This design was run with a modified .lib file in place of the original IHP SG13G2 PDK's. Gate delays, capacitances and power were changed (see the excerpt below), so these are not the results of the original IHP SG13G2. The PDK's .lef, .gds and wire RC files are unchanged.

===== src/rtl/debug_pkg.sv =====
// Shared constants, state encoding and the logical control-word layout for
// the byte-stream debug command engine.
package debug_pkg;

    localparam logic [7:0] CMD_ENTER  = 8'h01;
    localparam logic [7:0] CMD_EXEC   = 8'h02;
    localparam logic [7:0] CMD_EXIT   = 8'h03;
    localparam logic [7:0] CMD_STATUS = 8'h04;

    localparam logic [7:0] RSP_ENTER_OK  = 8'hA5;
    localparam logic [7:0] RSP_EXIT_OK   = 8'h5A;
    localparam logic [7:0] RSP_NOT_ACKED = 8'hE1;
    localparam logic [7:0] RSP_ENTER_TO  = 8'hE2;
    localparam logic [7:0] RSP_EXIT_TO   = 8'hE3;
    localparam logic [7:0] RSP_BAD_CMD   = 8'hEE;

    typedef enum logic [2:0] {
        ST_IDLE,
        ST_ARGS,
        ST_REQ,
        ST_EXEC,
        ST_REL,
        ST_RESP
    } state_t;

    localparam int W0_CLR = 7;
    localparam int W0_HLT = 6;
    localparam int W0_CE  = 5;
    localparam int W0_SU  = 4;
    localparam int W0_DO  = 3;

    localparam int W1_AI = 7;
    localparam int W1_BI = 6;
    localparam int W1_OI = 5;
    localparam int W1_II = 4;
    localparam int W1_J  = 3;
    localparam int W1_FI = 2;
    localparam int W1_MI = 1;
    localparam int W1_RI = 0;

    localparam int W2_AO = 7;
    localparam int W2_BO = 6;
    localparam int W2_IO = 5;
    localparam int W2_CO = 4;
    localparam int W2_EO = 3;
    localparam int W2_RO = 2;
    localparam int W2_NO = 1;

    // Logical control word, 1 = assert, independent of pin polarity.
    typedef struct packed {
        logic clr, hlt, ce, su, dato;
        logic ai, bi, oi, ii, j, fi, mi, ri;
        logic ao, bo, io, co, eo, ro, no;
    } ctrl_word_t;

endpackage


===== src/rtl/debug_port_if.sv =====
// RX/TX byte handshakes of the debug port. A byte moves on a clock edge where
// VALID and READY are both high; VALID holds its data stable until then.
interface debug_port_if;

    logic [7:0] RX_DATA;
    logic       RX_VALID;
    logic       RX_READY;
    logic [7:0] TX_DATA;
    logic       TX_VALID;
    logic       TX_READY;

    modport master (
        output RX_DATA, RX_VALID, TX_READY,
        input  RX_READY, TX_DATA, TX_VALID
    );

    modport slave (
        input  RX_DATA, RX_VALID, TX_READY,
        output RX_READY, TX_DATA, TX_VALID
    );

endinterface


===== src/rtl/debug_word_drive.sv =====
// Maps the registered logical control word onto the core's physical debug pins;
// when not enabled every pin sits at its idle (deasserted) level.
module debug_word_drive
    import debug_pkg::*;
(
    input  ctrl_word_t i_word,
    input  logic [7:0] i_data,
    input  logic       i_en,
    output logic       o_clr,
    output logic       o_hlt,
    output logic       o_ce,
    output logic       o_su,
    output logic       o_ri,
    output logic       o_ai_n,
    output logic       o_bi_n,
    output logic       o_oi_n,
    output logic       o_ii_n,
    output logic       o_j_n,
    output logic       o_fi_n,
    output logic       o_mi_n,
    output logic       o_do_n,
    output logic       o_ao_n,
    output logic       o_bo_n,
    output logic       o_io_n,
    output logic       o_co_n,
    output logic       o_eo_n,
    output logic       o_ro_n,
    output logic       o_no_n,
    output logic [7:0] o_data
);

    ctrl_word_t w_act;

    assign w_act  = i_en ? i_word : '0;
    assign o_data = i_en ? i_data : 8'h00;

    assign o_clr  = w_act.clr;
    assign o_hlt  = w_act.hlt;
    assign o_ce   = w_act.ce;
    assign o_su   = w_act.su;
    assign o_ri   = w_act.ri;

    assign o_ai_n = ~w_act.ai;
    assign o_bi_n = ~w_act.bi;
    assign o_oi_n = ~w_act.oi;
    assign o_ii_n = ~w_act.ii;
    assign o_j_n  = ~w_act.j;
    assign o_fi_n = ~w_act.fi;
    assign o_mi_n = ~w_act.mi;
    assign o_do_n = ~w_act.dato;
    assign o_ao_n = ~w_act.ao;
    assign o_bo_n = ~w_act.bo;
    assign o_io_n = ~w_act.io;
    assign o_co_n = ~w_act.co;
    assign o_eo_n = ~w_act.eo;
    assign o_ro_n = ~w_act.ro;
    assign o_no_n = ~w_act.no;

endmodule


===== src/rtl/debug_port.sv =====
// Debug command engine: parses RX command frames, negotiates debug takeover
// with the core, executes one-cycle control words and returns a TX byte.
module debug_port
    import debug_pkg::*;
#(
    parameter int ACK_TIMEOUT = 255
) (
    input  logic       CLK,
    input  logic       RESET,
    debug_port_if.slave s_byte,
    output logic       DEBUG_REQUEST,
    input  logic       DEBUG_ACK,
    output logic [7:0] DEBUG_DATA,
    output logic       D_CLR,
    output logic       D_HLT,
    output logic       D_CE,
    output logic       D_SU,
    output logic       D_RI,
    output logic       D_AIn,
    output logic       D_BIn,
    output logic       D_OIn,
    output logic       D_IIn,
    output logic       D_Jn,
    output logic       D_FIn,
    output logic       D_MIn,
    output logic       D_DOn,
    output logic       D_AOn,
    output logic       D_BOn,
    output logic       D_IOn,
    output logic       D_COn,
    output logic       D_EOn,
    output logic       D_ROn,
    output logic       D_NOn,
    input  logic [7:0] BUS,
    input  logic       HALTED,
    output state_t     o_dbg_state
);

    localparam int CW = $clog2(ACK_TIMEOUT + 1);
    localparam logic [CW-1:0] TO_LAST = CW'(ACK_TIMEOUT);

    state_t     r_state,   w_state_nxt;
    logic [1:0] r_arg_idx, w_arg_idx_nxt;
    ctrl_word_t r_word,    w_word_nxt;
    logic [7:0] r_d,       w_d_nxt;
    logic [7:0] r_tx_data, w_tx_nxt;
    logic       r_req,     w_req_nxt;
    logic [CW-1:0] r_cnt,  w_cnt_nxt;
    logic       w_rx_ready;
    logic       w_tx_valid;
    logic       w_exec;

    always_ff @(posedge CLK) begin
        if (RESET) begin
            r_state   <= ST_IDLE;
            r_arg_idx <= '0;
            r_word    <= '0;
            r_d       <= '0;
            r_tx_data <= '0;
            r_req     <= 1'b0;
            r_cnt     <= '0;
        end else begin
            r_state   <= w_state_nxt;
            r_arg_idx <= w_arg_idx_nxt;
            r_word    <= w_word_nxt;
            r_d       <= w_d_nxt;
            r_tx_data <= w_tx_nxt;
            r_req     <= w_req_nxt;
            r_cnt     <= w_cnt_nxt;
        end
    end

    always_comb begin
        w_state_nxt   = r_state;
        w_arg_idx_nxt = r_arg_idx;
        w_word_nxt    = r_word;
        w_d_nxt       = r_d;
        w_tx_nxt      = r_tx_data;
        w_req_nxt     = r_req;
        w_cnt_nxt     = r_cnt;
        w_rx_ready    = 1'b0;
        w_tx_valid    = 1'b0;
        w_exec        = 1'b0;

        unique case (r_state)
            ST_IDLE: begin
                w_rx_ready = 1'b1;
                if (s_byte.RX_VALID) begin
                    case (s_byte.RX_DATA)
                        CMD_EXEC: begin
                            w_state_nxt   = ST_ARGS;
                            w_arg_idx_nxt = '0;
                        end
                        CMD_ENTER: begin
                            w_state_nxt = ST_REQ;
                            w_req_nxt   = 1'b1;
                            w_cnt_nxt   = '0;
                        end
                        CMD_EXIT: begin
                            w_state_nxt = ST_REL;
                            w_req_nxt   = 1'b0;
                            w_cnt_nxt   = '0;
                        end
                        CMD_STATUS: begin
                            w_state_nxt = ST_RESP;
                            w_tx_nxt    = {6'b0, HALTED, DEBUG_ACK};
                        end
                        default: begin
                            w_state_nxt = ST_RESP;
                            w_tx_nxt    = RSP_BAD_CMD;
                        end
                    endcase
                end
            end
            ST_ARGS: begin
                w_rx_ready = 1'b1;
                if (s_byte.RX_VALID) begin
                    w_arg_idx_nxt = r_arg_idx + 2'd1;
                    case (r_arg_idx)
                        2'd0: begin
                            w_word_nxt.clr  = s_byte.RX_DATA[W0_CLR];
                            w_word_nxt.hlt  = s_byte.RX_DATA[W0_HLT];
                            w_word_nxt.ce   = s_byte.RX_DATA[W0_CE];
                            w_word_nxt.su   = s_byte.RX_DATA[W0_SU];
                            w_word_nxt.dato = s_byte.RX_DATA[W0_DO];
                        end
                        2'd1: begin
                            w_word_nxt.ai = s_byte.RX_DATA[W1_AI];
                            w_word_nxt.bi = s_byte.RX_DATA[W1_BI];
                            w_word_nxt.oi = s_byte.RX_DATA[W1_OI];
                            w_word_nxt.ii = s_byte.RX_DATA[W1_II];
                            w_word_nxt.j  = s_byte.RX_DATA[W1_J];
                            w_word_nxt.fi = s_byte.RX_DATA[W1_FI];
                            w_word_nxt.mi = s_byte.RX_DATA[W1_MI];
                            w_word_nxt.ri = s_byte.RX_DATA[W1_RI];
                        end
                        2'd2: begin
                            w_word_nxt.ao = s_byte.RX_DATA[W2_AO];
                            w_word_nxt.bo = s_byte.RX_DATA[W2_BO];
                            w_word_nxt.io = s_byte.RX_DATA[W2_IO];
                            w_word_nxt.co = s_byte.RX_DATA[W2_CO];
                            w_word_nxt.eo = s_byte.RX_DATA[W2_EO];
                            w_word_nxt.ro = s_byte.RX_DATA[W2_RO];
                            w_word_nxt.no = s_byte.RX_DATA[W2_NO];
                        end
                        default: begin
                            // Ack is judged at the edge that takes the D byte.
                            w_d_nxt = s_byte.RX_DATA;
                            if (DEBUG_ACK) begin
                                w_state_nxt = ST_EXEC;
                            end else begin
                                w_state_nxt = ST_RESP;
                                w_tx_nxt    = RSP_NOT_ACKED;
                            end
                        end
                    endcase
                end
            end
            ST_REQ: begin
                w_cnt_nxt = r_cnt + 1'b1;
                if (DEBUG_ACK) begin
                    w_state_nxt = ST_RESP;
                    w_tx_nxt    = RSP_ENTER_OK;
                end else if (r_cnt == TO_LAST) begin
                    w_state_nxt = ST_RESP;
                    w_tx_nxt    = RSP_ENTER_TO;
                    w_req_nxt   = 1'b0;
                end
            end
            ST_EXEC: begin
                w_exec      = 1'b1;
                w_tx_nxt    = BUS;
                w_state_nxt = ST_RESP;
            end
            ST_REL: begin
                w_cnt_nxt = r_cnt + 1'b1;
                if (!DEBUG_ACK) begin
                    w_state_nxt = ST_RESP;
                    w_tx_nxt    = RSP_EXIT_OK;
                end else if (r_cnt == TO_LAST) begin
                    w_state_nxt = ST_RESP;
                    w_tx_nxt    = RSP_EXIT_TO;
                end
            end
            ST_RESP: begin
                w_tx_valid = 1'b1;
                if (s_byte.TX_READY) begin
                    w_state_nxt = ST_IDLE;
                end
            end
            default: begin
                w_state_nxt = ST_IDLE;
            end
        endcase
    end

    // RX_READY is forced low while reset is held, even once the state is IDLE.
    assign s_byte.RX_READY = w_rx_ready & ~RESET;
    assign s_byte.TX_VALID = w_tx_valid;
    assign s_byte.TX_DATA  = r_tx_data;
    assign DEBUG_REQUEST   = r_req;
    assign o_dbg_state     = r_state;

    debug_word_drive u_word_drive (
        .i_word (r_word),
        .i_data (r_d),
        .i_en   (w_exec),
        .o_clr  (D_CLR),
        .o_hlt  (D_HLT),
        .o_ce   (D_CE),
        .o_su   (D_SU),
        .o_ri   (D_RI),
        .o_ai_n (D_AIn),
        .o_bi_n (D_BIn),
        .o_oi_n (D_OIn),
        .o_ii_n (D_IIn),
        .o_j_n  (D_Jn),
        .o_fi_n (D_FIn),
        .o_mi_n (D_MIn),
        .o_do_n (D_DOn),
        .o_ao_n (D_AOn),
        .o_bo_n (D_BOn),
        .o_io_n (D_IOn),
        .o_co_n (D_COn),
        .o_eo_n (D_EOn),
        .o_ro_n (D_ROn),
        .o_no_n (D_NOn),
        .o_data (DEBUG_DATA)
    );

endmodule


===== src/flat_wrapper.sv =====
// flat-port wrapper written by rule: the top's interface ports become plain ports
module debug_port_flat import debug_pkg::*;
#(
    parameter int ACK_TIMEOUT = 255
)
  (CLK, RESET, DEBUG_REQUEST, DEBUG_ACK, DEBUG_DATA, D_CLR, D_HLT, D_CE, D_SU, D_RI, D_AIn, D_BIn, D_OIn, D_IIn, D_Jn, D_FIn, D_MIn, D_DOn, D_AOn, D_BOn, D_IOn, D_COn, D_EOn, D_ROn, D_NOn, BUS, HALTED, o_dbg_state, s_byte_RX_DATA, s_byte_RX_VALID, s_byte_TX_READY, s_byte_RX_READY, s_byte_TX_DATA, s_byte_TX_VALID);
  debug_port_if s_byte_i ();
  input  logic CLK;
  input  logic RESET;
  output logic DEBUG_REQUEST;
  input  logic DEBUG_ACK;
  output logic [7:0] DEBUG_DATA;
  output logic D_CLR;
  output logic D_HLT;
  output logic D_CE;
  output logic D_SU;
  output logic D_RI;
  output logic D_AIn;
  output logic D_BIn;
  output logic D_OIn;
  output logic D_IIn;
  output logic D_Jn;
  output logic D_FIn;
  output logic D_MIn;
  output logic D_DOn;
  output logic D_AOn;
  output logic D_BOn;
  output logic D_IOn;
  output logic D_COn;
  output logic D_EOn;
  output logic D_ROn;
  output logic D_NOn;
  input  logic [7:0] BUS;
  input  logic HALTED;
  output state_t o_dbg_state;
  input wire logic [$bits(s_byte_i.RX_DATA)-1:0] s_byte_RX_DATA;
  input wire logic [$bits(s_byte_i.RX_VALID)-1:0] s_byte_RX_VALID;
  input wire logic [$bits(s_byte_i.TX_READY)-1:0] s_byte_TX_READY;
  output wire logic [$bits(s_byte_i.RX_READY)-1:0] s_byte_RX_READY;
  output wire logic [$bits(s_byte_i.TX_DATA)-1:0] s_byte_TX_DATA;
  output wire logic [$bits(s_byte_i.TX_VALID)-1:0] s_byte_TX_VALID;
  assign s_byte_i.RX_DATA = s_byte_RX_DATA;
  assign s_byte_i.RX_VALID = s_byte_RX_VALID;
  assign s_byte_i.TX_READY = s_byte_TX_READY;
  assign s_byte_RX_READY = s_byte_i.RX_READY;
  assign s_byte_TX_DATA = s_byte_i.TX_DATA;
  assign s_byte_TX_VALID = s_byte_i.TX_VALID;
  debug_port #(.ACK_TIMEOUT(ACK_TIMEOUT)) u_core (.CLK(CLK), .RESET(RESET), .s_byte(s_byte_i), .DEBUG_REQUEST(DEBUG_REQUEST), .DEBUG_ACK(DEBUG_ACK), .DEBUG_DATA(DEBUG_DATA), .D_CLR(D_CLR), .D_HLT(D_HLT), .D_CE(D_CE), .D_SU(D_SU), .D_RI(D_RI), .D_AIn(D_AIn), .D_BIn(D_BIn), .D_OIn(D_OIn), .D_IIn(D_IIn), .D_Jn(D_Jn), .D_FIn(D_FIn), .D_MIn(D_MIn), .D_DOn(D_DOn), .D_AOn(D_AOn), .D_BOn(D_BOn), .D_IOn(D_IOn), .D_COn(D_COn), .D_EOn(D_EOn), .D_ROn(D_ROn), .D_NOn(D_NOn), .BUS(BUS), .HALTED(HALTED), .o_dbg_state(o_dbg_state));
endmodule

===== config.mk =====
export PLATFORM = ihp-sg13g2
export DESIGN_NAME = debug_port_flat
export DESIGN_NICKNAME = d
export VERILOG_FILES = /design/src/rtl/debug_pkg.sv /design/src/rtl/debug_port_if.sv /design/src/rtl/debug_word_drive.sv /design/src/rtl/debug_port.sv /design/src/flat_wrapper.sv
export SDC_FILE = /design/constraint.sdc
export NUM_CORES = 1
export LEC_CHECK = 0
export ABC_AREA = 1
export BUFFER_PORTS_ARGS = -buffer_cell sg13g2_buf_2
export CAP_MARGIN = 25
export CELL_PAD_IN_SITES_DETAIL_PLACEMENT = 1
export CELL_PAD_IN_SITES_GLOBAL_PLACEMENT = 1
export CORE_MARGIN = 22
export CORE_UTILIZATION = 45
export CTS_BUF_LIST = sg13g2_buf_8 sg13g2_buf_16
export CTS_CLUSTER_DIAMETER = 30
export CTS_CLUSTER_SIZE = 5
export DETAILED_ROUTE_END_ITERATION = 12
export LIB_FILES = /design/modified/sg13g2_stdcell_typ_1p20V_25C.lib
export PLACE_DENSITY_LB_ADDON = 0.15
export SYNTH_ARGS = -nofsm -noshare
export SYNTH_HDL_FRONTEND = slang
export SYNTH_SLANG_ARGS = --single-unit

===== constraint.sdc =====
create_clock -name CLK -period 2.1 [get_ports CLK]
set_input_delay 0.21 -clock CLK [delete_from_list [all_inputs] [get_ports CLK]]
set_output_delay 0.21 -clock CLK [all_outputs]
set_load 0.05 [all_outputs]

===== ihp-sg13g2_excerpts/config.mk =====
# Excerpt of ihp-sg13g2/config.mk
# The design's config.mk overrides what is set with ?=.
export DONT_USE_CELLS += \
sg13g2_lgcp_1 \
sg13g2_sighold \
sg13g2_slgcp_1 \
sg13g2_dfrbp_2
export IO_PLACER_V ?= Metal2
export IO_PLACER_H ?= Metal3
export CORE_MARGIN ?= 17.5
export PLACE_DENSITY ?= 0.65
export MIN_ROUTING_LAYER    ?= Metal2
export MAX_ROUTING_LAYER    ?= Metal5

===== ihp-sg13g2_excerpts/tech.lef =====
# Excerpt of ihp-sg13g2/lef/sg13g2_tech.lef
LAYER Metal1
  TYPE ROUTING ;
  DIRECTION HORIZONTAL ;
  PITCH 0.42 ;
  WIDTH 0.16 ;
END Metal1
LAYER Metal2
  TYPE ROUTING ;
  DIRECTION VERTICAL ;
  PITCH 0.48 ;
  WIDTH 0.20 ;
END Metal2
LAYER Metal3
  TYPE ROUTING ;
  DIRECTION HORIZONTAL ;
  PITCH 0.42 ;
  WIDTH 0.20 ;
END Metal3
LAYER Metal4
  TYPE ROUTING ;
  DIRECTION VERTICAL ;
  PITCH 0.48 ;
  WIDTH 0.20 ;
END Metal4
LAYER Metal5
  TYPE ROUTING ;
  DIRECTION HORIZONTAL ;
  PITCH 0.42 ;
  WIDTH 0.20 ;
END Metal5
# Excerpt of ihp-sg13g2/lef/sg13g2_stdcell.lef
SITE CoreSite
  CLASS CORE ;
  SIZE 0.48 BY 3.78 ;
END CoreSite

===== ihp-sg13g2_excerpts/setRC.tcl =====
# Excerpt of ihp-sg13g2/setRC.tcl
# Resistance in kohm and capacitance in pF, per um of wire. Final timing uses extracted values instead.
set_layer_rc -layer Metal2 -resistance 2.53519E-03 -capacitance 1.69121E-04
set_layer_rc -layer Metal3 -resistance 1.54329E-03 -capacitance 1.82832E-04
set_layer_rc -layer Metal4 -resistance 6.31424E-04 -capacitance 1.66454E-04
set_layer_rc -layer Metal5 -resistance 6.84051E-04 -capacitance 8.57431E-05
set_wire_rc -signal -resistance 2.07259E-03 -capacitance 1.73072E-04
set_wire_rc -clock -resistance 2.48603E-03 -capacitance 1.44812E-04

===== ihp-sg13g2_excerpts/modified/cells.lib =====
/* modified .lib (not the original values) */
/* An excerpt, not the whole library; the values are the modified ones that the flow read. It holds,
   for a selection of cell families, the type with the most total area after synthesis (run 1). It
   also covers part of the worst setup path after synthesis (run 1). Some of that path's arcs have
   their delay table, with only the index points near the path's slews and loads. Further tables are
   examples, with their first few index points only. Other cells, attributes and tables are omitted.
   */
/* /design/modified/sg13g2_stdcell_typ_1p20V_25C.lib (modified) */
library (sg13g2_stdcell_typ_1p20V_25C) {
  delay_model : table_lookup;
  capacitive_load_unit (1,pf);
  leakage_power_unit : "1pW";
  time_unit : "1ns";
  voltage_unit : "1V";
  nom_voltage : 1.2;
  power_lut_template (POWER_7x7ds1) {
    variable_1 : input_transition_time;
    variable_2 : total_output_net_capacitance;
  }
  lu_table_template (TIMING_DELAY_7x7ds1) {
    variable_1 : input_net_transition;
    variable_2 : total_output_net_capacitance;
  }
  power_lut_template (passive_POWER_7x1ds1) {
    variable_1 : input_transition_time;
  }
  cell (sg13g2_a21oi_1) {
    area : 9.072;
    cell_leakage_power : 99.595;
    pin (Y) {
      direction : "output";
      function : "!((A1*A2)+B1)";
      timing () {
        related_pin : "A1";
        timing_sense : negative_unate;
        timing_type : combinational;
        cell_rise (TIMING_DELAY_7x7ds1) {
          index_1 ("0.0186, 0.0966, 0.174");
          index_2 ("0.001, 0.0234, 0.039");
          values ( \
            "0.0516012, 0.196573, 0.29561", \
            "0.0799126, 0.232278, 0.331781", \
            "0.0954103, 0.262297, 0.363066" \
          );
        }
      }
    }
    pin (A1) {
      direction : "input";
      capacitance : 0.00262211;
    }
    pin (A2) {
      direction : "input";
      capacitance : 0.00265306;
    }
    pin (B1) {
      direction : "input";
      capacitance : 0.00250411;
    }
  }
  cell (sg13g2_and2_1) {
    area : 9.072;
    cell_leakage_power : 94.9509;
    pin (X) {
      direction : "output";
      function : "(A*B)";
      timing () {
        related_pin : "A";
        timing_sense : positive_unate;
        timing_type : combinational;
        cell_rise (TIMING_DELAY_7x7ds1) {
          index_1 ("0.0186, 0.0966, 0.174");
          index_2 ("0.001, 0.0234");
          values ( \
            "0.0404415, 0.0824", \
            "0.0600772, 0.102629", \
            "0.0729627, 0.116019" \
          );
        }
      }
    }
    pin (A) {
      direction : "input";
      capacitance : 0.00256799;
    }
    pin (B) {
      direction : "input";
      capacitance : 0.00256148;
    }
  }
  cell (sg13g2_buf_1) {
    area : 7.2576;
    cell_leakage_power : 141.206;
    pin (X) {
      direction : "output";
      function : "A";
      timing () {
        related_pin : "A";
        timing_sense : positive_unate;
        timing_type : combinational;
        cell_fall (TIMING_DELAY_7x7ds1) {
          index_1 ("0.0186, 0.0966");
          index_2 ("0.001, 0.0234");
          values ( \
            "0.0416317, 0.0852339", \
            "0.0675302, 0.112287" \
          );
        }
      }
    }
    pin (A) {
      direction : "input";
      capacitance : 0.00203705;
    }
  }
  cell (sg13g2_buf_4) {
    area : 14.5152;
    pin (X) {
      direction : "output";
      function : "A";
      timing () {
        related_pin : "A";
        timing_sense : positive_unate;
        timing_type : combinational;
        cell_fall (TIMING_DELAY_7x7ds1) {
          index_1 ("0.0186, 0.0966");
          index_2 ("0.001, 0.0936, 0.156");
          values ( \
            "0.0493312, 0.10005, 0.128027", \
            "0.0788776, 0.130393, 0.158494" \
          );
        }
      }
    }
    pin (A) {
      direction : "input";
      capacitance : 0.00333193;
    }
  }
  cell (sg13g2_dfrbpq_1) {
    area : 48.9888;
    cell_leakage_power : 602.409;
    pin (Q) {
      direction : "output";
      function : "IQ";
      timing () {
        related_pin : "CLK";
        timing_sense : non_unate;
        timing_type : rising_edge;
        cell_rise (TIMING_DELAY_7x7ds1) {
          index_1 ("0.0186, 0.0966");
          index_2 ("0.039, 0.0648");
          values ( \
            "0.278116, 0.353579", \
            "0.318291, 0.393378" \
          );
        }
      }
    }
    pin (CLK) {
      direction : "input";
      capacitance : 0.00246502;
      internal_power () {
        rise_power (passive_POWER_7x1ds1) {
          index_1 ("0.0186, 0.0966, 0.174");
          values ( \
            "0.00762229, 0.00735574, 0.00737396" \
          );
        }
      }
    }
    pin (D) {
      direction : "input";
      capacitance : 0.00126346;
    }
    pin (RESET_B) {
      direction : "input";
      capacitance : 0.00452713;
    }
    ff (IQ,IQN) {
      clear : "RESET_B'";
      clocked_on : "CLK";
      next_state : "D";
    }
  }
  cell (sg13g2_inv_1) {
    area : 5.4432;
    cell_leakage_power : 83.7943;
    pin (Y) {
      direction : "output";
      function : "!(A)";
      timing () {
        related_pin : "A";
        timing_sense : negative_unate;
        timing_type : combinational;
        cell_fall (TIMING_DELAY_7x7ds1) {
          index_1 ("0.0186, 0.0966, 0.174, 0.3294");
          index_2 ("0.001, 0.0234");
          values ( \
            "0.0137198, 0.0497823", \
            "0.0273821, 0.0813165", \
            "0.0347807, 0.104808", \
            "0.044138, 0.13996" \
          );
        }
      }
      internal_power () {
        related_pin : "A";
        rise_power (POWER_7x7ds1) {
          index_1 ("0.0186, 0.0966, 0.174");
          index_2 ("0.001, 0.0234");
          values ( \
            "0.000926206, 0.00119104", \
            "0.000925931, 0.00104362", \
            "0.00103785, 0.00100964" \
          );
        }
      }
    }
    pin (A) {
      direction : "input";
      capacitance : 0.00275275;
    }
  }
  cell (sg13g2_nand2_1) {
    area : 7.2576;
    cell_leakage_power : 60.1217;
    pin (Y) {
      direction : "output";
      function : "!(A*B)";
      timing () {
        related_pin : "A";
        timing_sense : negative_unate;
        timing_type : combinational;
        cell_rise (TIMING_DELAY_7x7ds1) {
          index_1 ("0.0186, 0.0966, 0.174");
          index_2 ("0.001, 0.0234");
          values ( \
            "0.0222636, 0.0851231", \
            "0.0428315, 0.126923", \
            "0.0530957, 0.160042" \
          );
        }
      }
    }
    pin (A) {
      direction : "input";
      capacitance : 0.00300137;
    }
    pin (B) {
      direction : "input";
      capacitance : 0.00309724;
    }
  }
  cell (sg13g2_nor2_1) {
    area : 7.2576;
    cell_leakage_power : 74.6312;
    pin (Y) {
      direction : "output";
      function : "!(A+B)";
      internal_power () {
        related_pin : "B";
        rise_power (POWER_7x7ds1) {
          index_1 ("0.0186, 0.0966");
          index_2 ("0.001, 0.0234");
          values ( \
            "0.00176056, 0.00208986", \
            "0.00169482, 0.00189022" \
          );
        }
      }
    }
    pin (A) {
      direction : "input";
      capacitance : 0.0022197;
    }
    pin (B) {
      direction : "input";
      capacitance : 0.00213091;
    }
  }
  cell (sg13g2_nor2_2) {
    area : 10.8864;
    pin (Y) {
      direction : "output";
      function : "!(A+B)";
      timing () {
        related_pin : "B";
        timing_sense : negative_unate;
        timing_type : combinational;
        cell_rise (TIMING_DELAY_7x7ds1) {
          index_1 ("0.0186, 0.0966");
          index_2 ("0.001, 0.0234");
          values ( \
            "0.0223638, 0.0715084", \
            "0.0371411, 0.0959342" \
          );
        }
      }
    }
    pin (A) {
      direction : "input";
      capacitance : 0.00423642;
    }
    pin (B) {
      direction : "input";
      capacitance : 0.00409115;
    }
  }
  cell (sg13g2_nor2b_1) {
    area : 9.072;
    pin (Y) {
      direction : "output";
      function : "!(A+!B_N)";
      timing () {
        related_pin : "A";
        timing_sense : negative_unate;
        timing_type : combinational;
        cell_rise (TIMING_DELAY_7x7ds1) {
          index_1 ("0.0186, 0.0966");
          index_2 ("0.0234, 0.039, 0.0648, 0.108");
          values ( \
            "0.121023, 0.185944, 0.292758, 0.471633", \
            "0.146419, 0.211423, 0.318642, 0.497835" \
          );
        }
      }
    }
    pin (A) {
      direction : "input";
      capacitance : 0.00213414;
    }
    pin (B_N) {
      direction : "input";
      capacitance : 0.00165413;
    }
  }
  cell (sg13g2_o21ai_1) {
    area : 9.072;
    cell_leakage_power : 143.103;
    pin (Y) {
      direction : "output";
      function : "!((A1+A2)*B1)";
      timing () {
        related_pin : "A1";
        timing_sense : negative_unate;
        timing_type : combinational;
        cell_rise (TIMING_DELAY_7x7ds1) {
          index_1 ("0.0186, 0.0966, 0.174");
          index_2 ("0.001, 0.0234");
          values ( \
            "0.05481, 0.183374", \
            "0.0781856, 0.209946", \
            "0.0933849, 0.232687" \
          );
        }
      }
    }
    pin (A1) {
      direction : "input";
      capacitance : 0.00246123;
    }
    pin (A2) {
      direction : "input";
      capacitance : 0.00243864;
    }
    pin (B1) {
      direction : "input";
      capacitance : 0.00234303;
    }
  }
  cell (sg13g2_tiehi) {
    area : 7.2576;
    cell_leakage_power : 54.5821;
    pin (L_HI) {
      direction : "output";
      function : "1";
    }
  }
}

(results with the modified .lib)
=== After elaboration in Yosys (flattened, before gate mapping) ===
Index checks and enable logic that the tools add are counted.
W data, S select, Z words.

* Flip-flop bits (word level): 50
* Input bits: 22
* Output and inout bits: 42
* Word-level logic and storage cells: 128

* Bitwise gates (word level): 18
* Add/subtract/negate cells: 2
* Equality and inequality tests: 25
* Muxes and demuxes: 37
* Reductions and logical operators: 20

{| class="wikitable"
|+ Operators with widths
! cell !! count
|-
| $mux W8 || 11
|-
| $pmux W8 S5 || 1
|-
| $pmux W8 S2 || 2
|-
| $mux W3 || 8
|-
| $mux W20 || 1
|-
| $pmux W3 S6 || 1
|-
| $not A1 Y1 || 17
|-
| $eq A8 B2 Y1 const B || 2
|-
| $ne A2 B2 Y1 const B || 8
|-
| $reduce_and A3 Y1 || 5
|-
| $pmux W3 S3 || 1
|-
| $add A8 B1 Y8 const B || 1
|-
| $eq A8 B1 Y1 const B || 1
|-
| $eq A8 B3 Y1 const B || 1
|-
| $eq A8 B8 Y1 const B || 1
|-
| $reduce_and A4 Y1 || 2
|-
| $reduce_and A8 Y1 || 1
|-
| $eq A3 B2 Y1 const B || 2
|-
| $eq A3 B3 Y1 const B || 2
|-
| $mux W1 || 6
|-
| $mux W2 || 3
|-
| $ne A3 B2 Y1 const B || 2
|-
| $reduce_bool A2 Y1 || 3
|-
| $reduce_or A2 Y1 || 3
|-
| 14 further kinds || 17
|}

=== Logic depth before layout (Yosys ltp) ===
Gate-level depths: netlist (run 1).

* Word-level depth: 5
* Mapped depth: 12
* Gate-level depth less buffers: 12

=== Cells and area by module ===
Synthesis (run 1) repeated with hierarchy kept, for this count alone.

* Cell total of the unflattened synthesis: 388
* Area total of the unflattened synthesis: 5377.9 um2

{| class="wikitable"
|+ Modules (own cells, without submodules)
! module !! times used !! cells each !! area an instance (um2)
|-
| debug_port || 1 || 357 || 5025.9
|-
| debug_word_drive || 1 || 31 || 352.0
|}

=== Least setup slack after synthesis (run 1) ===
No wires, ideal clock.

* Kind: reg2out
* Start point: register u_core.r_state[1] (netlist: u_core.o_dbg_state[1])
* End point: output port DEBUG_DATA[0]
* Slack: 0.906 ns
* Cell stages (with the launch flop): 9
* Data required time: 1.890 ns
* Arrival time: 0.984 ns
* Cells stage by stage: dfrbpq_1 > inv_1 > nor2_1 > inv_1 > nor2_2 > inv_1 > buf_4 > buf_1 > nor2b_1

* Cells in the longest elaborated chain, start to end: 3

{| class="wikitable"
|+ Ends and longest elaborated chain
! item !! RTL line !! source
|-
| from (decl) || debug_port.sv:42 || <nowiki>state_t r_state, w_state_nxt;</nowiki>
|-
| from (signal assigned) || debug_port.sv:63 || <nowiki>r_state <= w_state_nxt;</nowiki>
|-
| $eq A3 B2 Y1 || debug_port.sv:85 || <nowiki>unique case (r_state)</nowiki>
|-
| $mux W1 || debug_port.sv:85 ||
|-
| $mux W8 || debug_word_drive.sv:35 || <nowiki>assign o_data = i_en ? i_data : 8'h00;</nowiki>
|-
| to (decl) || flat_wrapper.sv:12 || <nowiki>output logic [7:0] DEBUG_DATA;</nowiki>
|}

No other way between the ends.

=== Final worst setup path (run 1) ===
* Start point: register u_core.r_state[1] (netlist: u_core.o_dbg_state[1])
* End point: output port D_COn

* Cells in the longest elaborated chain, start to end: 4

{| class="wikitable"
|+ Ends and longest elaborated chain
! item !! RTL line !! source
|-
| $eq A3 B2 Y1 || debug_port.sv:85 ||
|-
| $mux W1 || debug_port.sv:85 ||
|-
| $mux W20 || debug_word_drive.sv:34 || <nowiki>assign w_act = i_en ? i_word : '0;</nowiki>
|-
| $not A1 Y1 || debug_word_drive.sv:54 || <nowiki>assign o_co_n = ~w_act.co;</nowiki>
|-
| to (decl) || flat_wrapper.sv:29 || <nowiki>output logic D_COn;</nowiki>
|}

No other way between the ends.

=== The excerpt's cells in the synthesized netlist (run 1) ===
{| class="wikitable"
|+ Instances and area
! library cell !! count !! total area (um2)
|-
| dfrbpq_1 || 50 || 2449.4
|-
| nor2_1 || 117 || 849.1
|-
| nor2b_1 || 29 || 263.1
|-
| inv_1 || 47 || 255.8
|-
| nand2_1 || 24 || 174.2
|-
| a21oi_1 || 14 || 127.0
|-
| nor2_2 || 7 || 76.2
|-
| buf_1 || 8 || 58.1
|-
| o21ai_1 || 4 || 36.3
|-
| and2_1 || 2 || 18.1
|-
| buf_4 || 1 || 14.5
|-
| tiehi || 1 || 7.3
|-
| other types (8) || 86 || 899.9
|-
| all cells || 390 || 5229.1
|}

=== Cell delays on the worst setup path before layout (run 1) ===
No wires, ideal clock.

* Kind: reg2out
* Clock arrival at the launching flip-flop: 0.0000 ns

{| class="wikitable"
|+ Arc by arc
! library cell !! timing arc !! edges !! input slew (ns) !! fanout !! load (pF) !! arc delay (ns)
|-
| dfrbpq_1 || CLK->Q || rise->rise || 0.0000 || 5 || 0.0633 || 0.3398
|-
| inv_1 || A->Y || rise->fall || 0.2763 || 2 || 0.0047 || 0.0554
|-
| nor2_1 || B->Y || fall->rise || 0.0423 || 2 || 0.0050 || 0.0479
|-
| inv_1 || A->Y || rise->fall || 0.0568 || 5 || 0.0124 || 0.0433
|-
| nor2_2 || B->Y || fall->rise || 0.0348 || 8 || 0.0227 || 0.0750
|-
| inv_1 || A->Y || rise->fall || 0.0811 || 2 || 0.0053 || 0.0343
|-
| buf_4 || A->X || fall->fall || 0.0237 || 10 || 0.0210 || 0.0622
|-
| buf_1 || A->X || fall->fall || 0.0245 || 10 || 0.0208 || 0.0822
|-
| nor2b_1 || A->Y || fall->rise || 0.0571 || 1 || 0.0500 || 0.2442
|}

* Arrival time: 0.9842 ns
* Data required time: 1.8900 ns
* Slack: 0.9058 ns

(results with the modified .lib)
==> flow_summary.toml, run 1 <==
[floorplanning]
floorplan.initialDensity = 0.4595
die_area_um2 = 23040
rows = 28
ios = 64
taps = 0
core-area_um2 = 11380
die_x_um = 151.8
die_y_um = 151.8

[synth]
ys_warn_count = 1
syn_inst = 390
syn_area_per_cell_um2 = 13.41
ys_ff_latch = 50
netlist-cell-type-count = 20
seq_area_frac_synth = 0.4684
synthesis.area_um2 = 5229

[route]
wire_per_inst_um = 21.51
drtAntennaViolNets = 0
drc = 0
drt-initial-drc-count = 99
drt_wl_total_um = 11270
routed-via-count = 2711
drtPass1Iterations = 4
viasPerCell = 5.174

[final_layout]
stdcell_area_um2 = 6445
regArea_um2 = 2449
multi_input_area_um2 = 2415
final_core_util = 0.5663
mostFrequentLayoutCell = "nor2_1"
syn_to_final_growth_pct = 23.25
diodes = 0
instances_no_fill = 524
nFillCells = 846
mostFrequentLayoutCells = "nor2_1 (117), buf_2 (63), nor3_1 (62)"
drive_above_1_share = 0.1889
nNetsFinal = 542

[worst_setup_path]
cpPeakStageDelay_ns = 0.23
worstPathCellList = "inv_1 > nor2_1 > inv_1 > nor2_2 > buf_1 > buf_1 > nand2_1 > buf_2"
startpoint_type = "register"
cpLargestDelayFamily = "buffers and inverters"
cpMaxStageDelayCell = "dfrbpq_1"
required_ns = 1.89
r2r_slack_ns = 1.03
crit_start = "u_core.o_dbg_state[1]"
crit_fanout = 7
rr_worst_depth = 10
crit_buf_inv = 5
critPathKind = "reg -> out"
cp.depth = 8
worstReg2RegStart = "u_core.o_dbg_state[0]"
end_kind = "output pin"
arrival_ns = 1.05

[placed_design]
placed_area_um2 = 6200
gp_congestion = 0.5107
numPortBuffers = 63
dp_hpwl_um = 9095
preCtsSetupSlack_ns = 0.9702
dp.cells = 509

[timing]
setup_viol_count_final = 0
rsz0062_at_grt = "false"
relSlewSlack = 0.9262
fin_crit_ns = 1.257
finalCritPeriodShare = 0.5985
setup_ws_ns = 0.8431
hold_viol_final = 0
fmax_ghz = 0.7956
skew_ns = 0.005151
whs_ns = 0.2105
tightest_slew_ns = 0.1851
drv_slew = 0
setup_tns_ns = 0
drv_fanout = 0

[clocking]
holdBufCountCts = 0
cts_setup_buffers = 0
cts_resized = 0
cts_root_buffer = "buf_8"
cts_max_level = 3
clock_latency_ns = 0.13
cts_tree = "built"
numCtsBuffers = 9
clk_pin_slew_worst_paths_ns = 0.03
ctsLongestPathBuffers = 2
cts.sinks = 50

[flow_run]
max_cap_violations = 0

[grt]
grt_pass1_wl_um = 18240
grt_max_degree = 9
antenna_found_initial = 0
grt_usage = 0.06781
grt_pass1_vias = 2987
grt-ovfl-total = 0

[power_and_ir_drop]
p_total_mw = 1.816
p_leak_nw = 273.4
peakVddDrop_uv = 3235
p_per_area_nw_per_um2 = 281.8

[outcome]
outcome = "completed"

[hold_path]
hp-class = "in -> reg"
whs_path_depth = 2
worstHoldStart = "RESET"
[cells by family after synthesis]
family / count (synthesis) / synth area share
and+or+nand+nor: 260 / 0.4285
buffers and inverters: 60 / 0.06836
DFF: 50 / 0.4684
AOI/OAI and AO/OA: 19 / 0.03330
other: 1 / 0.001388
[synth_stat cells (all sizes together)]
| library cell | number | area [um^2] |
|---|---|---|
| nor2 | 124 | 925.3 |
| and2 | 2 | 18.14 |
| o21ai | 4 | 36.29 |
| nor4 | 4 | 65.32 |
| nand3 | 1 | 9.072 |
| a21oi | 14 | 127.0 |
| buf | 9 | 72.58 |
| inv | 51 | 284.9 |
| a22oi | 1 | 10.85 |
| nor3 | 75 | 774.7 |
| tiehi | 1 | 7.258 |
| dfrbpq | 50 | 2449 |
| nor2b | 29 | 263.1 |
| nand2 | 25 | 185.1 |
[final cells by class]
class	count	area share
tie cells	50	0.05631
clock buffers	9	0.03294
inverters	51	0.04420
clock inverters	6	0.005068
multi-input cells	279	0.3747
repair buffers	79	0.1067
flip-flops and latches	50	0.3801
[per-layer routing]
metal | global-route usage | vias to the layer above | wire, um
Metal1 | - | 1484 | -
Metal2 | 0.1769 | 1212 | 6371
Metal3 | 0.1033 | 15 | 4820
Metal4 | 0 | 0 | 77
Metal5 | 0 | - | 0
[where the power goes]
group	internal [mW]	switching (mW)
Combinational	0.111	0.292
Sequential	0.961	0.0263
Clock	0.186	0.240
Total	1.26	0.558
[flip-flops by register name, summed over array words and instances (netlist names)]
signal,count
u_core.r_word,20
u_core.r_cnt,8
u_core.o_dbg_state,3
u_core.r_arg_idx,2
u_core.DEBUG_REQUEST,1
u_core.r_d,8
u_core.s_byte.TX_DATA,8
[worst paths after layout]
| path | to |
|---|---|
| hold / removal | u_core.r_cnt[3] |
| setup reg to reg | u_core.r_word[8] |
| hold reg to reg | u_core.r_d[6] |
| setup / recovery | D_COn |
No activity file was read; power rests on OpenSTA's default activity.
==> run 2, diff against run 1 <==
--- a/config.mk
+++ b/config.mk
@@ -11,7 +11,7 @@
 export CELL_PAD_IN_SITES_DETAIL_PLACEMENT = 1
 export CELL_PAD_IN_SITES_GLOBAL_PLACEMENT = 1
 export CORE_MARGIN = 22
-export CORE_UTILIZATION = 45
+export CORE_UTILIZATION = 42
 export CTS_BUF_LIST = sg13g2_buf_8 sg13g2_buf_16
 export CTS_CLUSTER_DIAMETER = 30
 export CTS_CLUSTER_SIZE = 5
==> constraint.sdc (replaced) <==
create_clock -name CLK -period 1.2 [get_ports CLK]
set_input_delay 0.12 -clock CLK [delete_from_list [all_inputs] [get_ports CLK]]
set_output_delay 0.12 -clock CLK [all_outputs]
set_load 0.05 [all_outputs]
(results with the modified .lib)
==> run 2 against run 1 <==
  * Count of clock-buffer cells in the layout stayed put
  * Non-clock buffer count grew 6
  * Core utilization shrank 3.3 points
  * Power increased by 76%
  * Sequential share of layout area is 0.36 points lower
  * Clock power up 74%
  * Flip-flop and latch count is the same
  * Largest power group unchanged
  * Highest routed layer unchanged
==> flow_summary.toml, run 2 (same netlist as run 1, synthesis figures left out) <==
[outcome]
outcome = "completed"

[clocking]
cts_setup_buffers = 0
clk_pin_slew_worst_paths_ns = 0.03
cts.sinks = 50
cts_root_buffer = "buf_8"
ctsLongestPathBuffers = 2
clock_latency_ns = 0.13
numCtsBuffers = 9
cts_tree = "built"
cts_max_level = 3

[timing]
fmax_ghz = 0.9153
drv_fanout = 0
rsz0062_at_grt = "false"
setup_tns_ns = 0
tightest_slew_ns = 0.1807
relSlewSlack = 0.9279
setup_viol_count_final = 0
fin_crit_ns = 1.093
finalCritPeriodShare = 0.9104
whs_ns = 0.1045
skew_ns = 0.002820
drv_slew = 0
hold_viol_final = 0

[worst_setup_path]
crit_path_end = "D_SU"
worstReg2RegStart = "u_core.o_dbg_state[0]"
r2r_slack_ns = 0.20
critPathKind = "reg -> out"
required_ns = 1.08
crit_start = "u_core.o_dbg_state[1]"
crit-reg2reg-capture = "u_core.r_word[11]"
crit_fanout = 8
startpoint_type = "register"
end_kind = "output pin"
arrival_ns = 0.97
rr_worst_depth = 9

[grt]
grt-ovfl-total = 0
antenna_found_initial = 0
grt_pass1_wl_um = 18960
grt_max_degree = 9
grt_pass1_vias = 2962
grt_usage = 0.06910

[route]
viasPerCell = 5.136
wire_per_inst_um = 22.63
drt_wl_total_um = 12000
drc = 0
drt-initial-drc-count = 76
routed-via-count = 2722
drtPass1Iterations = 4
drtAntennaViolNets = 0

[power_and_ir_drop]
p_leak_nw = 319.0
p_per_area_nw_per_um2 = 491.3
peakVddDrop_uv = 7799

[final_layout]
mostFrequentLayoutCell = "nor2_1"
stdcell_area_um2 = 6506
diodes = 0
largest_reg_flops = 20
final_core_util = 0.5330
nNetsFinal = 548
regMostFlops = "u_core.r_word"
syn_to_final_growth_pct = 24.43
mostFrequentLayoutCells = "nor2_1 (117), buf_2 (65), nor3_1 (62)"
drive_above_1_share = 0.1943

[floorplanning]
die_x_um = 155.6
die_y_um = 155.6
taps = 0
rows = 29
floorplan.initialDensity = 0.4284
die_area_um2 = 24210
ios = 64
core-area_um2 = 12210

[placed_design]
numPortBuffers = 63
gp_congestion = 0.5025
placed_area_um2 = 6243
dp_hpwl_um = 9565

[flow_run]
max_cap_violations = 0

[hold_path]
hp-class = "in -> reg"
worstHoldStart = "RESET"
run 2: changes by cell type in the layout (fill, tap and decap cells not counted), sizes merged:
cell and delta:
buf +6
run 2: final cells by class:
| class | count | area [um^2] |
|---|---|---|
| clock buffer | 9 | 212.3 |
| clock inverter | 6 | 32.66 |
| fill | 925 | 5701 |
| inverter | 51 | 284.9 |
| multi-input combinational | 279 | 2415 |
| sequential | 50 | 2449 |
| tie | 50 | 362.9 |
| timing repair buffer | 85 | 749.3 |
run 2: worst min-delay path by stage:
stage	to	depth (start not counted)	slack, ns
after global routing	u_core.r_cnt[6]	2	0.1
after floorplan	u_core.r_d[0]	2	0.21
after CTS	u_core.r_cnt[6]	2	0.1
after detailed placement	u_core.DEBUG_REQUEST	2	0.24
after global placement	u_core.DEBUG_REQUEST	2	0.24
final	u_core.DEBUG_REQUEST	2	0.10
run 2: critical path, cell delays in order (launching register included):
cell,delay [ns]
dfrbpq_1,0.23
inv_1,0.04
nor2_1,0.05
inv_1,0.05
nor2_2,0.09
inv_1,0.04
buf_2,0.09
buf_2,0.09
nor2b_1,0.05
buf_2,0.12
run 2: report_power, final:
part           total (mW)  switching, mW  internal [mW]
sequential           1.73         0.0465           1.68
combinational       0.726          0.528          0.198
clock               0.743          0.418          0.325
run 2: stage by stage:
| stage | cells | power, mW | setup WS [ns] |
|---|---|---|---|
| 5_1_grt | 530 | 3.393 | 0.002689 |
| 6_report | 530 | 3.197 | 0.1075 |
| 3_5_place_dp | 515 | 2.469 | 0.1586 |
| 4_1_cts | 530 | 3.236 | 0.02456 |
| 3_3_place_gp | 515 | 2.442 | 0.1663 |
| 2_1_floorplan | 439 | 2.246 | 0.008056 |
run 2: repair_timing:
action                                  CTS  global route
endpoints found under the hold margin     0             0
endpoints found under the setup margin    2            19
hold buffers                              0             0
gates resized for setup                   1             5
run 2: routing by layer:
| metal | routed length, um | GRT usage | up-vias |
|---|---|---|---|
| Metal5 | 0 | 0 | - |
| Metal3 | 5146 | 0.1052 | 22 |
| Metal4 | 160 | 0.0007678 | 0 |
| Metal2 | 6689 | 0.1797 | 1205 |
| Metal1 | - | - | 1495 |
==> run 3, diff against run 2 <==
==> constraint.sdc (replaced) <==
create_clock -name CLK -period 1.2 [get_ports CLK]
set_input_delay 0.24 -clock CLK [delete_from_list [all_inputs] [get_ports CLK]]
set_output_delay 0.24 -clock CLK [all_outputs]
set_load 0.05 [all_outputs]
(results with the modified .lib)
==> run 3 against run 2 <==
  * Fmax down 3.2%
  * Register-to-register slack worse by 0.03 ns
  * Sequential share of layout area down 0.18 points
  * Die area unchanged
  * Clock skew about the same
  * Worst hold slack better by 0.15 ns
  * Critical path depth down 1
  * Combinational power up 0.7%
  * Sequential power about the same
  * Critical path type unchanged
  * Largest power group unchanged
==> flow_summary.toml, run 3 (same netlist as run 1, synthesis figures left out) <==
[final_layout]
mostFrequentLayoutCell = "nor2_1"
mostFrequentLayoutCells = "nor2_1 (117), nor3_1 (62), buf_2 (60)"
instances_no_fill = 528
diodes = 0
syn_to_final_growth_pct = 25.12
regMostFlops = "u_core.r_word"
drive_above_1_share = 0.1989
largest_reg_flops = 20
nNetsFinal = 546
nFillCells = 941

[timing]
relSlewSlack = 0.9365
drv_slew = 0
fin_crit_ns = 1.129
drv_fanout = 0
tightest_slew_ns = 0.1592
finalCritPeriodShare = 0.9407
setup_ws_ns = 0.07117
skew_ns = 0.002732
rsz0062_at_grt = "true"
fmax_ghz = 0.8859
hold_viol_final = 0
setup_viol_count_final = 0

[clocking]
clk_pin_slew_worst_paths_ns = 0.03
cts.sinks = 50
clock_latency_ns = 0.13
cts_root_buffer = "buf_8"
numCtsBuffers = 9
cts_max_level = 3
ctsLongestPathBuffers = 2
cts_tree = "built"

[worst_setup_path]
crit_fanout = 7
startpoint_type = "register"
required_ns = 0.96
end_kind = "output pin"
cpPeakStageDelay_ns = 0.21
worstPathCellList = "inv_1 > nor2_1 > inv_1 > nor2_2 > inv_1 > buf_2 > nor2b_1 > buf_4"
cpMaxStageDelayCell = "dfrbpq_2"
critPathKind = "reg -> out"
worst_path_most_repeated_cell = "inv_1"
arrival_ns = 0.89

[floorplanning]
die_y_um = 155.6
floorplan.initialDensity = 0.4284
die_area_um2 = 24210
rows = 29
taps = 0
core-area_um2 = 12210
die_x_um = 155.6
ios = 64

[power_and_ir_drop]
p_per_area_nw_per_um2 = 487.3
peakVddDrop_uv = 5695
p_leak_nw = 313.2

[route]
drtAntennaViolNets = 0
wire_per_inst_um = 22.93
routed-via-count = 2743
wl_metal2_um = 6758
drc = 0
viasPerCell = 5.195
wl_metal3_um = 5227
wl_metal4_um = 122
drt-initial-drc-count = 105
drt_wl_total_um = 12110
drtPass1Iterations = 4
top_layer_used = "Metal4"

[grt]
grt-ovfl-total = 0
grt_pass1_vias = 3021
grt_pass1_wl_um = 18990
grt_max_degree = 9
antenna_found_initial = 0
grt_usage = 0.06943

[placed_design]
numPortBuffers = 63
dp_hpwl_um = 9730
dp.cells = 512
gp_congestion = 0.4936
preCtsSetupSlack_ns = 0.1390

[flow_run]
max_cap_violations = 0

[outcome]
outcome = "completed"

[hold_path]
hp-class = "in -> reg"
-- run 3: cell count changes in the layout (fill, tap and decap cells not counted), sizes merged --
cell / delta
buf: -2
-- run 3: final timing paths --
path / cells after the start / startpoint / endpoint / slack, ns
max: 8 / u_core.o_dbg_state[1] / D_RI / 0.07
min: 2 / RESET / u_core.DEBUG_REQUEST / 0.25
max reg2reg: 9 / u_core.r_arg_idx[0] / u_core.s_byte.TX_DATA[4] / 0.17
min reg2reg: 2 / u_core.r_d[4] / u_core.r_d[4] / 0.28
-- run 3: area by class of cell --
class                      count  area, um^2  share of cell area
clock inverter                 6       32.66            0.004992
timing repair buffer          83       780.2              0.1192
multi-input combinational    279        2419              0.3697
clock buffer                   9       212.3             0.03245
sequential                    50        2451              0.3747
tie                           50       362.9             0.05546
inverter                      51       284.9             0.04354
-- run 3: stage by stage --
stage	instance area [um^2]	utilization	power (mW)	hold WS, ns	TNS (ns)
2_1_floorplan	5588	-	2.246	0.2562	-0.3703
3_3_place_gp	6225	0.5100	2.445	0.2689	0
3_5_place_dp	6225	0.5100	2.463	0.2719	0
4_1_cts	6477	0.5306	3.223	0.2540	0
5_1_grt	6543	0.5360	3.381	0.2603	-0.0001966
6_report	6543	0.5360	3.188	0.2539	0
-- run 3: power breakdown --
part | switching (mW) | total (mW) | internal [mW]
clock | 0.408 | 0.733 | 0.325
combinational | 0.534 | 0.731 | 0.197
sequential | 0.0426 | 1.72 | 1.68
total | 0.984 | 3.19 | 2.20
-- run 3: repair_timing --
item	in CTS	in global routing
pin swaps	0	1
cloned	0	0
setup buffers	0	1
gates resized for setup	2	12
hold buffers	0	0
endpoints found under the setup margin	3	27
-- run 3: worst max-delay path: cells and delay by family (launching register included) --
family	cells	cell delay (ns)
buffers and inverters	5	0.34
DFF	1	0.21
and+or+nand+nor	3	0.20
-- run 3: layer usage --
| metal | vias up | global-route usage |
|---|---|---|
| Metal2 | 1225 | 0.1812 |
| Metal4 | 0 | 0 |
| Metal3 | 25 | 0.1058 |
| Metal5 | - | 0 |
| Metal1 | 1493 | - |
